[config.mk]
export PLATFORM = ihp-sg13g2
export DESIGN_NAME = fpa_result_fifo_flat
export DESIGN_NICKNAME = d
export VERILOG_FILES = /design/src/rtl/fpa_pkg.sv /design/src/rtl/fpa_result_fifo_if.sv /design/src/rtl/fpa_classify.sv /design/src/rtl/fpa_result_fifo.sv /design/src/flat_wrapper.sv
export SDC_FILE = /design/constraint.sdc
export NUM_CORES = 1
export LEC_CHECK = 0
export BUFFER_PORTS_ARGS = -buffer_cell sg13g2_buf_2
export CAP_MARGIN = 20
export CORE_MARGIN = 25
export CORE_UTILIZATION = 58
export DETAILED_ROUTE_END_ITERATION = 10
export PLACE_DENSITY = 0.79
export REMOVE_ABC_BUFFERS = 1
export SYNTH_ARGS = -nofsm -noshare
export SYNTH_HDL_FRONTEND = slang
export SYNTH_SLANG_ARGS = --single-unit
[constraint.sdc]
create_clock -name clk -period 4.5 [get_ports clk]
set_clock_uncertainty 0.1 [all_clocks]
set_input_delay 0.9 -clock clk [delete_from_list [all_inputs] [get_ports clk]]
set_output_delay 0.9 -clock clk [all_outputs]
set_load 0.05 [all_outputs]
[src/rtl/fpa_pkg.sv]
// fpa_pkg: shared constants for the FPA result path.
// Holds the default result width, the single-precision exponent/mantissa
// field ranges, the all-ones exponent code, the res_class bit indices and
// a helper that classifies a result word from its exponent and mantissa.
package fpa_pkg;

  localparam int unsigned FPA_W = 32;

  // Single-precision field ranges
  localparam int unsigned EXP_HI = 30;
  localparam int unsigned EXP_LO = 23;
  localparam int unsigned MAN_HI = 22;
  localparam int unsigned MAN_LO = 0;
  localparam int unsigned EXP_W  = EXP_HI - EXP_LO + 1;
  localparam int unsigned MAN_W  = MAN_HI - MAN_LO + 1;

  localparam logic [EXP_W-1:0] EXP_ONES = 8'hFF;

  // res_class bit positions: {nan, inf, zero}
  localparam int unsigned CLASS_W    = 3;
  localparam int unsigned CLASS_ZERO = 0;
  localparam int unsigned CLASS_INF  = 1;
  localparam int unsigned CLASS_NAN  = 2;

  // Classify exponent+mantissa; the sign bit does not affect the class.
  function automatic logic [CLASS_W-1:0] classify_word(input logic [EXP_HI:0] mag);
    logic [EXP_W-1:0]   exp_f;
    logic [MAN_W-1:0]   man_f;
    logic [CLASS_W-1:0] cls;
    exp_f = mag[EXP_HI:EXP_LO];
    man_f = mag[MAN_HI:MAN_LO];
    cls   = '0;
    cls[CLASS_ZERO] = (exp_f == '0)       && (man_f == '0);
    cls[CLASS_INF]  = (exp_f == EXP_ONES) && (man_f == '0);
    cls[CLASS_NAN]  = (exp_f == EXP_ONES) && (man_f != '0);
    return cls;
  endfunction

endpackage

[src/rtl/fpa_result_fifo_if.sv]
// fpa_result_fifo_if: producer/consumer bundle for fpa_result_fifo.
// Producer side: Result, Done, ovf_flag. Consumer side: rd_en in;
// rd_data, rd_ovf, valid, full, count, drop_flag, res_class out.
// master = the environment driving the FIFO, slave = the FIFO itself.
interface fpa_result_fifo_if
  import fpa_pkg::*;
#(
  parameter int unsigned W     = FPA_W,
  parameter int unsigned DEPTH = 4
);

  localparam int unsigned CNT_W = $clog2(DEPTH + 1);

  logic [W-1:0]       Result;
  logic               Done;
  logic               ovf_flag;
  logic               rd_en;
  logic [W-1:0]       rd_data;
  logic               rd_ovf;
  logic               valid;
  logic               full;
  logic [CNT_W-1:0]   count;
  logic               drop_flag;
  logic [CLASS_W-1:0] res_class;

  modport master (
    output Result, Done, ovf_flag, rd_en,
    input  rd_data, rd_ovf, valid, full, count, drop_flag, res_class
  );

  modport slave (
    input  Result, Done, ovf_flag, rd_en,
    output rd_data, rd_ovf, valid, full, count, drop_flag, res_class
  );

endinterface

[src/rtl/fpa_classify.sv]
// fpa_classify: combinational {nan, inf, zero} decode of the FIFO head.
// Ports: mag (exponent+mantissa of head word), valid (FIFO not empty),
// cls_c (class bits, forced to zero while valid is low).
// Only built when FPA_CLASSIFY_EN is defined.
`ifdef FPA_CLASSIFY_EN
module fpa_classify
  import fpa_pkg::*;
(
  input  logic [EXP_HI:0]    mag,
  input  logic               valid,
  output logic [CLASS_W-1:0] cls_c
);

  always_comb begin
    cls_c = '0;
    if (valid) cls_c = classify_word(mag);
  end

endmodule
`endif

[src/rtl/fpa_result_fifo.sv]
// fpa_result_fifo: captures one FPA result per rising edge of Done into a
// first-word-fall-through FIFO of DEPTH entries ({ovf_flag, Result}).
// Ports: clk, reset (async, active-high), bus (fpa_result_fifo_if.slave).
// Optional macro FPA_CLASSIFY_EN enables head classification on res_class;
// without it res_class is tied to 3'b000.
module fpa_result_fifo
  import fpa_pkg::*;
#(
  parameter int unsigned W     = FPA_W,
  parameter int unsigned DEPTH = 4
)(
  input  logic              clk,
  input  logic              reset,
  fpa_result_fifo_if.slave  bus
);

  localparam int unsigned PTR_W = $clog2(DEPTH);
  localparam int unsigned CNT_W = $clog2(DEPTH + 1);

  logic [W:0]       mem [DEPTH];
  logic [PTR_W-1:0] wr_ptr;
  logic [PTR_W-1:0] rd_ptr;
  logic [CNT_W-1:0] count_q;
  logic             valid_q;
  logic             full_q;
  logic             done_d;
  logic             drop_q;

  logic             done_rise_c;
  logic             pop_c;
  logic             push_c;
  logic             drop_c;
  logic [CNT_W-1:0] count_nxt_c;

  // Handshake decode; a pop frees a slot for a same-cycle push when full.
  always_comb begin
    done_rise_c = bus.Done & ~done_d;
    pop_c       = bus.rd_en & valid_q;
    push_c      = done_rise_c & (~full_q | pop_c);
    drop_c      = done_rise_c & full_q & ~pop_c;
    count_nxt_c = count_q;
    if (push_c && !pop_c)      count_nxt_c = count_q + CNT_W'(1);
    else if (pop_c && !push_c) count_nxt_c = count_q - CNT_W'(1);
  end

  // State, storage and status flags
  always_ff @(posedge clk or posedge reset) begin
    if (reset) begin
      for (int i = 0; i < int'(DEPTH); i++) mem[i] <= '0;
      wr_ptr  <= '0;
      rd_ptr  <= '0;
      count_q <= '0;
      valid_q <= 1'b0;
      full_q  <= 1'b0;
      done_d  <= 1'b0;
      drop_q  <= 1'b0;
    end else begin
      done_d <= bus.Done;
      if (push_c) begin
        mem[wr_ptr] <= {bus.ovf_flag, bus.Result};
        wr_ptr      <= wr_ptr + PTR_W'(1);
      end
      if (pop_c) rd_ptr <= rd_ptr + PTR_W'(1);
      count_q <= count_nxt_c;
      valid_q <= (count_nxt_c != '0);
      full_q  <= (count_nxt_c == CNT_W'(DEPTH));
      if (drop_c) drop_q <= 1'b1;
    end
  end

  // Head entry falls through straight from storage
  assign bus.rd_data   = mem[rd_ptr][W-1:0];
  assign bus.rd_ovf    = mem[rd_ptr][W];
  assign bus.valid     = valid_q;
  assign bus.full      = full_q;
  assign bus.count     = count_q;
  assign bus.drop_flag = drop_q;

`ifdef FPA_CLASSIFY_EN
  logic [CLASS_W-1:0] cls_c;

  fpa_classify u_classify (
    .mag   (bus.rd_data[EXP_HI:0]),
    .valid (valid_q),
    .cls_c (cls_c)
  );

  assign bus.res_class = cls_c;
`else
  assign bus.res_class = 3'b000;
`endif

endmodule

[src/flat_wrapper.sv]
// flat-port wrapper written by rule: the top's interface ports become plain ports
module fpa_result_fifo_flat import fpa_pkg::*;
#(
  parameter int unsigned W     = FPA_W,
  parameter int unsigned DEPTH = 4
)
  (clk, reset, bus_Result, bus_Done, bus_ovf_flag, bus_rd_en, bus_rd_data, bus_rd_ovf, bus_valid, bus_full, bus_count, bus_drop_flag, bus_res_class);
  fpa_result_fifo_if #(.W(W), .DEPTH(DEPTH)) bus_i ();
  input  logic clk;
  input  logic reset;
  input wire logic [$bits(bus_i.Result)-1:0] bus_Result;
  input wire logic [$bits(bus_i.Done)-1:0] bus_Done;
  input wire logic [$bits(bus_i.ovf_flag)-1:0] bus_ovf_flag;
  input wire logic [$bits(bus_i.rd_en)-1:0] bus_rd_en;
  output wire logic [$bits(bus_i.rd_data)-1:0] bus_rd_data;
  output wire logic [$bits(bus_i.rd_ovf)-1:0] bus_rd_ovf;
  output wire logic [$bits(bus_i.valid)-1:0] bus_valid;
  output wire logic [$bits(bus_i.full)-1:0] bus_full;
  output wire logic [$bits(bus_i.count)-1:0] bus_count;
  output wire logic [$bits(bus_i.drop_flag)-1:0] bus_drop_flag;
  output wire logic [$bits(bus_i.res_class)-1:0] bus_res_class;
  assign bus_i.Result = bus_Result;
  assign bus_i.Done = bus_Done;
  assign bus_i.ovf_flag = bus_ovf_flag;
  assign bus_i.rd_en = bus_rd_en;
  assign bus_rd_data = bus_i.rd_data;
  assign bus_rd_ovf = bus_i.rd_ovf;
  assign bus_valid = bus_i.valid;
  assign bus_full = bus_i.full;
  assign bus_count = bus_i.count;
  assign bus_drop_flag = bus_i.drop_flag;
  assign bus_res_class = bus_i.res_class;
  fpa_result_fifo #(.W(W), .DEPTH(DEPTH)) u_core (.clk(clk), .reset(reset), .bus(bus_i));
endmodule
==> results of run 1 <==
==> where the power goes <==
| part | switching (µW) | total [µW] | internal, µW |
|---|---|---|---|
| Sequential | 256 | 2840 | 2580 |
| Combinational | 960 | 1850 | 895 |
| Clock | 454 | 1520 | 1060 |
==> per-layer routing <==
layer,track usage,vias to the layer above
Metal2,0.182,1743
Metal4,0.00134,3
Metal3,0.123,35
Metal5,0,-
Metal1,-,1851
==> logic make-up (layout without fill, tap and decap cells) <==
family,after synthesis,in the layout,share of synthesized area
other,1,3,0.000623
DFF,143,143,0.601
muxes,168,168,0.318
buffers and inverters,31,190,0.0487
and+or+nand+nor,22,22,0.0185
AOI/OAI and AO/OA,4,4,0.00420
xor gates and xnor gates,7,7,0.00872
==> critical path, cell delays in order, from the launching register on <==
cell	delay [ns]
dfrbpq_1	0.28
buf_1	0.23
buf_1	0.25
buf_1	0.31
mux4_1	0.30
buf_2	0.15
==> worst paths after layout <==
check | from | end | cells past startpoint
hold reg to reg | u_core.bus.drop_flag | u_core.bus.drop_flag | 1
max in group asynchronous | reset | u_core.mem[16] | 7
hold / removal | u_core.bus.drop_flag | u_core.bus.drop_flag | 1
setup / recovery | u_core.rd_ptr[1] | bus_rd_data[0] | 5
min in group asynchronous | reset | u_core.mem[113] | 2
setup reg to reg | u_core.bus.valid | u_core.mem[120] | 7
==> cell usage after synthesis <==
| master | n |
|---|---|
| buf_16 | 6 |
| nor2b_1 | 1 |
| and2_1 | 1 |
| nor3_1 | 1 |
| and3_1 | 1 |
| a21oi_2 | 1 |
| nand3b_1 | 3 |
| a22oi_1 | 2 |
| a21o_1 | 1 |
| xor2_1 | 2 |
| buf_8 | 4 |
| buf_4 | 6 |
| inv_1 | 2 |
| nand2_2 | 1 |
| nand2b_1 | 1 |
| buf_1 | 8 |
| and4_1 | 1 |
| buf_2 | 5 |
| xnor2_1 | 5 |
| nor4_1 | 2 |
| nand3_1 | 1 |
| nor2_1 | 3 |
| nand2b_2 | 1 |
| mux2_1 | 135 |
| tielo | 1 |
| dfrbpq_1 | 143 |
| mux4_1 | 33 |
| nand2_1 | 5 |
==> stage by stage <==
step	hold WS, ns	instances
finish	0.190	537
global route	0.211	537
CTS	0.198	537
detailed placement	0.188	473
global placement	0.176	473
floorplan	0.187	349
==> cell usage in the layout (no fill, tap or decap), types with 2 or more instances in the layout <==
cell type / count
tielo: 3
nand2_1: 5
nor2_1: 3
xor2_1: 2
mux2_1: 135
nor4_1: 2
mux4_1: 33
nand3b_1: 3
buf_8: 33
dfrbpq_1: 143
inv_1: 17
buf_2: 75
xnor2_1: 5
a22oi_1: 2
buf_1: 49
buf_16: 16
==> sequential cells by signal (all words and copies together) (netlist names) <==
| register | flops |
|---|---|
| u_core.done_d | 1 |
| u_core.bus.full | 1 |
| u_core.rd_ptr | 2 |
| u_core.bus.drop_flag | 1 |
| u_core.bus.valid | 1 |
| u_core.bus.count | 3 |
| u_core.wr_ptr | 2 |
| u_core.mem | 132 |
==> layout make-up <==
cell class,instances,area [µm²]
fillers,769,6000
clock inverters,15,81.6
repair buffers,124,1040
flip-flops and latches,143,7010
inverters,2,10.9
multi-input cells,201,4070
tie cells,3,21.8
clock buffers,49,1500
==> results.md, run 1 <==
* Root Buffer Master: buf_8
* Metal2 wire length at 10,700 µm
* First-pass GRT wire length at 30,900 µm
* Well Taps at 0
* Core area at 0.0197 mm²
* Via density at 6.76
* Crit path max fanout at 7
* Max-fanout violation count at 1
* Post CTS Setup Buffer Count at 0
* Crit path required time at 3.50 ns
* Worst-skew pair later-pin latency at 0.36 ns
* Final setup fails at 0
* Routed wire per std cell at 37.4 µm
* CP endpoint kind: output pin
* ANT nets after route at 0
* Vias after detailed routing at 3,632
* Tightest Pin Transition at 0.362 ns
* Gr usage total at 0.0751
* Leak pwr at 0.507 µW
* Clock Sinks at 143
* Setup crit start kind: flop
* CP Class: reg2out
* Routed wire length at 20,100 µm
* H-tree level count at 5
* Top cells by area, synth: dfrbpq_1 60%, mux2_1 21%, mux4_1 11%
* Layout Utilization at 0.696
* Initial antenna violation count at 0
* Final Hold Viols at 0
* Min cycle time layout at 2.89 ns
* Hold_buf cts at 0
* YS warnings at 1
* Pre-CTS setup slack at 1.87 ns
* GPL Wtd Cong at 0.513
* Final max-slew violation count at 0
* Synth top area share at 0.601
* Largest net degree at the start of global routing at 17
* Die outline height at 192 µm
* Fmax at 347 MHz
* Worst Setup Slack, final at 1.61 ns
* Mapped Cells at 376
* # IOs at 79
* Area grow syn2layout at 17.8%
* WL Metal3 at 9150 µm
* 1st-pass router iterations at 4
* Vias in the first global route at 4,216
* Status: complete, but fails checks
* Synthesized area at 0.0117 mm²
* GRT Residual Overflow at 0
* Cts repair resizes at 0
* Top layer in use: Metal5
* Die X at 192 µm
* Ratio of cells with drive above 1 in the final layout at 0.236
* Post-Synthesis Mean Instance Area at 31.0 µm²
* Post-DP Area at 0.0121 mm²
* #FFs+latches synth at 143
* Detail Placement HPWL at 14,400 µm
* N_diodes at 0
* Unique cell type count in the Yosys netlist at 28
* Number of placement rows at 37
* Initial DRC count at 167
* Slew headroom at 0.856
* Power Total at 6210 µW
* Hold Path Class: reg2reg
* IO buf count at 75
* Pwr/cell area at 452 mW/mm²
* RSZ-0062 raised after global routing: no
* CTS tree: done
* Peak supply drop at 3.50 mV
* Metal4 Wirelength at 233 µm
* Inserted Clock Buffers at 49
* Initial Util at 0.590
* Yosys top cell by area: dfrbpq_1
* Max Cap Viol at 0
* Crit path DAT at 1.89 ns
* Clock tree buffer depth at 3
* Fin crit share at 0.641
* Sequential share of the synthesized area at 0.601
* Total Neg Setup Slack at 0 ns
* Clock-pin transition on the worst setup and hold timing paths at 0.03 ns
* DRC Markers at 0
* Die ar. at 0.0368 mm²
* Failing checks: max-fanout violations
* Final Cell Area at 0.0137 mm²
* Nets@finish at 561
* FF-to-FF setup slack at 2.59 ns
(Power assumes the default switching activity.)
==> run 2, diff against run 1 <==
clock period = 2.8 ns   (was 4.5 ns; I/O delays follow)
==> run 2 against run 1 <==
  * The flow still finishes with violations (max-fanout violations)
  * Combinational power rose by 61%
  * Critical path type unchanged
  * Sequential share of layout area is 0.21 points lower
  * Highest routed layer is now Metal4
  * Die area is the same
  * Routed wire length down 1.7%
==> results.md, run 2 (synthesis results as in run 1) <==
* Worst Setup Slack, final at 0.513 ns
* Final setup fails at 0
* Initial Util at 0.590
* Multi-input gate area at 0.00407 mm²
* Largest Register: u_core.mem
* Slew headroom at 0.805
* Area grow syn2layout at 18.3%
* Power Total at 9980 µW
* Nets@finish at 566
* Layout Utilization at 0.699
* Post CTS Setup Buffer Count at 0
* Crit path DAT at 1.63 ns
* CP endpoint kind: output pin
* Fillers at 786
* ANT nets after route at 0
* Max Cap Viol at 0
* Number of placement rows at 37
* Initial DRC count at 172
* Final max-slew violation count at 0
* Core area at 0.0197 mm²
* R2R cell count at 5
* Total Neg Setup Slack at 0 ns
* CTS tree: done
* Gr usage total at 0.0734
* Max FFs per register at 132
* Register area at 0.00701 mm²
* Vias in the first global route at 4,191
* Pwr/cell area at 723 mW/mm²
* GRT Residual Overflow at 0
* Die ar. at 0.0368 mm²
* Routed wire per std cell at 36.5 µm
* Hold depth at 1
* Clock Sinks at 143
* Fmax at 437 MHz
* Die outline height at 192 µm
* Hold_buf cts at 0
* N_diodes at 0
* Worst-skew pair later-pin latency at 0.36 ns
* Routed wire length at 19,800 µm
* Detail Placement HPWL at 14,100 µm
* First-pass GRT wire length at 30,700 µm
* Well Taps at 0
* Highest-count cells in the layout ignoring fill and taps: 143 x dfrbpq_1, 135 x mux2_1, 79 x buf_2
* Die X at 192 µm
* H-tree level count at 5
* 1st-pass router iterations at 4
* Final Hold Viols at 0
* Min cycle time layout at 2.29 ns
* DRC Markers at 0
* Vias after detailed routing at 3,651
* Hold Path Class: reg2reg
* Failing checks: max-fanout violations
* Crit path required time at 2.14 ns
* CP Class: reg2out
* Cts repair resizes at 0
* Largest net degree at the start of global routing at 17
* RSZ-0062 raised after global routing: no
* GPL Wtd Cong at 0.513
* Status: complete, but fails checks
* # IOs at 79
* Fin crit share at 0.817
* Via density at 6.74
* Pre-CTS setup slack at 0.767 ns
* Peak supply drop at 8.03 mV
* Tightest Pin Transition at 0.489 ns
* Clock tree buffer depth at 3
* Setup crit start kind: flop
* Root Buffer Master: buf_8
* Initial antenna violation count at 0
* Commonest non-fill, non-tap cell in the layout: dfrbpq_1
* Inserted Clock Buffers at 49
* Clock-pin transition on the worst setup and hold timing paths at 0.02 ns
* Ratio of cells with drive above 1 in the final layout at 0.245
* Crit path max fanout at 8
* IO buf count at 75
* Leak pwr at 0.500 µW
* Max-fanout violation count at 1
[run 2: cell count changes in the layout (fill, tap and decap cells not counted)]
cell,change
buf_4,+2
buf_2,+4
buf_1,-1
[run 2: worst paths after layout]
path,to,startpoint,slack [ns]
min in group asynchronous,u_core.mem[32],reset,0.59
setup reg to reg,u_core.mem[66],u_core.bus.valid,1.17
setup / recovery,bus_rd_data[0],u_core.rd_ptr[0],0.51
max in group asynchronous,u_core.mem[33],reset,1.46
hold reg to reg,u_core.bus.drop_flag,u_core.bus.drop_flag,0.20
hold / removal,u_core.bus.drop_flag,u_core.bus.drop_flag,0.20
[run 2: final cells by class]
type / count / share of cell area
Clock buffer: 49 / 0.109
Clock inverter: 15 / 0.00592
Inverter: 2 / 0.000789
Multi-Input combinational cell: 201 / 0.295
Sequential cell: 143 / 0.508
Tie cell: 3 / 0.00158
Timing Repair Buffer: 129 / 0.0793
[run 2: critical path, cell delays in order (launching register included)]
cell      delay, ns
dfrbpq_1       0.34
buf_2          0.25
buf_2          0.23
buf_1          0.14
mux4_1         0.16
buf_2          0.15
[run 2: metrics by stage]
step,hold slack (ns),cells,instance area (µm²)
after global placement,0.176,478,12200
final,0.200,542,13800
after floorplan,0.187,349,11100
after detailed placement,0.189,478,12200
after CTS,0.192,542,13800
after global routing,0.193,542,13800
[run 2: layer usage]
metal	share of wire	wire (µm)	track usage
Metal5	0	0	0
Metal4	0.0067	132	0
Metal3	0.48	9470	0.127
Metal2	0.51	10200	0.172
[run 2: where the power goes]
part	internal (µW)	total (µW)	switching (µW)
clock	1710	2440	737
sequential	4150	4550	402
combinational	1450	2980	1530
==> run 3, diff against run 2 <==
CORE_UTILIZATION = 52   (was 58)
PLACE_DENSITY = 0.75   (was 0.79)
clock period = 2.1 ns   (was 2.8 ns; I/O delays follow)
==> run 3 against run 2 <==
  * The flow still finishes with violations (max-fanout violations)
  * Final cell count is 0.74% higher
  * Routed wire length rose by 0.14%
  * Sequential share of layout area decreased by 0.13 points
  * Critical path depth fell by 1
  * Worst hold slack got worse by 0.14 ns
  * Critical path type unchanged
  * Critical endpoint is now bus_rd_data[24]
==> results.md, run 3 (synthesis results as in run 1) <==
* Status: complete, but fails checks
* Failing checks: max-fanout violations
* GRT Residual Overflow at 0
* Max Cap Viol at 0
* Fmax at 503 MHz
* Fin crit share at 0.947
* R2R Path Start: u_core.bus.valid
* CTS tree: done
* Multi-input gate area at 0.00407 mm²
* Routed wire length at 19,800 µm
* Initial DRC count at 160
* Cell breakdown of the critical path: buf_8 -> buf_1 -> mux4_1 -> buf_2
* Register area at 0.00701 mm²
* Setup crit start kind: flop
* Post CTS Setup Buffer Count at 0
* Hold Crit Endpoint: u_core.done_d
* Die X at 200 µm
* Hold depth at 1
* DRC Markers at 0
* Slowest CP cell: dfrbpq_1
* Cts repair resizes at 0
* Fillers at 977
* Hold Path Class: in2reg
* Well Taps at 0
* Post-Place Cells at 482
* Final setup fails at 0
* Worst Setup Slack, final at 0.112 ns
* Commonest non-fill, non-tap cell in the layout: dfrbpq_1
* Root Buffer Master: buf_8
* Min-delay src: bus_Done
* R2R cell count at 5
* Largest net degree at the start of global routing at 17
* First-pass GRT wire length at 30,500 µm
* Slowest stage delay, CP at 0.33 ns
* Die ar. at 0.0399 mm²
* Area grow syn2layout at 18.7%
* Highest-count cells in the layout ignoring fill and taps: 143 x dfrbpq_1, 135 x mux2_1, 82 x buf_2
* Max-fanout violation count at 1
* Clock-pin transition on the worst setup and hold timing paths at 0.03 ns
* Clock Sinks at 143
* Tightest Pin Transition at 0.422 ns
* RSZ-0062 raised after global routing: no
* Initial Util at 0.531
* Routed wire per std cell at 36.2 µm
* Crit path DAT at 1.47 ns
* Via density at 6.60
* ANT nets after route at 0
* FF-to-FF setup slack at 0.50 ns
* Max FFs per register at 132
* GPL Wtd Cong at 0.524
* Core area at 0.0219 mm²
* Final Hold Viols at 0
* Inserted Clock Buffers at 49
* CP Class: reg2out
* 1st-pass router iterations at 4
* Hold_buf cts at 0
* Detail Placement HPWL at 14,300 µm
* Buf/Inv on CP at 3
* Vias in the first global route at 4,157
* Largest Register: u_core.mem
* Min cycle time layout at 1.99 ns
* N_diodes at 0
* Worst-skew pair later-pin latency at 0.36 ns
* Pre-CTS setup slack at 0.235 ns
* H-tree level count at 5
* Gr usage total at 0.0684
* Vias after detailed routing at 3,604
* CP endpoint kind: output pin
* Slew headroom at 0.832
* Post-Layout Cell Count at 546
* Peak supply drop at 8.88 mV
* # IOs at 79
* Pwr/cell area at 961 mW/mm²
* Terminus of the critical flop-to-flop path: u_core.mem[82]
* CP delay by family, top: buffers and inverters
* Nets@finish at 570
* Crit path max fanout at 8
* Final max-slew violation count at 0
* Leak pwr at 0.632 µW
* Crit path required time at 1.58 ns
* Number of placement rows at 39
* Clock tree buffer depth at 3
* Die outline height at 200 µm
* Initial antenna violation count at 0
* IO buf count at 75
* Ratio of cells with drive above 1 in the final layout at 0.247
run 3: changes by cell type in the layout (fill, tap and decap cells not counted):
cell and change:
buf_1 +2, buf_8 +1, buf_4 -2, buf_2 +3
run 3: worst max path at each step:
stage                startpoint             endpoint  slack [ns]  cells after the start
2_1_floorplan             reset  u_core.bus.count[0]       -1.07                      1
3_3_place_gp          bus_rd_en       u_core.mem[90]        0.28                      6
3_5_place_dp          bus_rd_en       u_core.mem[82]        0.24                      6
4_1_cts        u_core.rd_ptr[0]      bus_rd_data[24]        0.08                      4
5_1_grt        u_core.rd_ptr[0]      bus_rd_data[24]       0.005                      4
6_report       u_core.rd_ptr[0]      bus_rd_data[24]        0.11                      4
run 3: power breakdown:
part | switching [µW] | internal [µW]
registers | 516 | 5540
clock network | 963 | 2280
logic | 2050 | 1940
total | 3530 | 9750
run 3: through the flow:
stage | power [µW] | area (µm²) | util | hold WS, ns | TNS (ns)
floorplan | 9150 | 11100 | - | 0.187 | -162.43
global placement | 10000 | 12200 | 0.558 | 0.175 | 0
detailed placement | 10100 | 12200 | 0.558 | 0.179 | 0
CTS | 13400 | 13800 | 0.630 | 0.0559 | 0
global route | 13800 | 13800 | 0.630 | 0.0458 | 0
finish | 13300 | 13800 | 0.630 | 0.0641 | 0
run 3: layout make-up:
type,count,share of cell area
tie,3,0.00157
inverter,2,0.000787
clock inverter,15,0.00590
multi-input combinational,201,0.295
timing repair buffer,133,0.0817
sequential,143,0.507
clock buffer,49,0.109
run 3: worst register-to-register path, stage by stage, from the launching register on:
cell	delay [ns]
dfrbpq_1	0.21
nand2_2	0.12
a21oi_2	0.15
nand3b_1	0.40
buf_1	0.31
mux2_1	0.19
run 3: layer usage:
metal / global-route usage / wire length (µm) / vias to the layer above
Metal1: - / - / 1875
Metal2: 0.163 / 10300 / 1702
Metal3: 0.115 / 9340 / 27
Metal4: 0.000674 / 157 / 0
Metal5: 0 / 0 / -
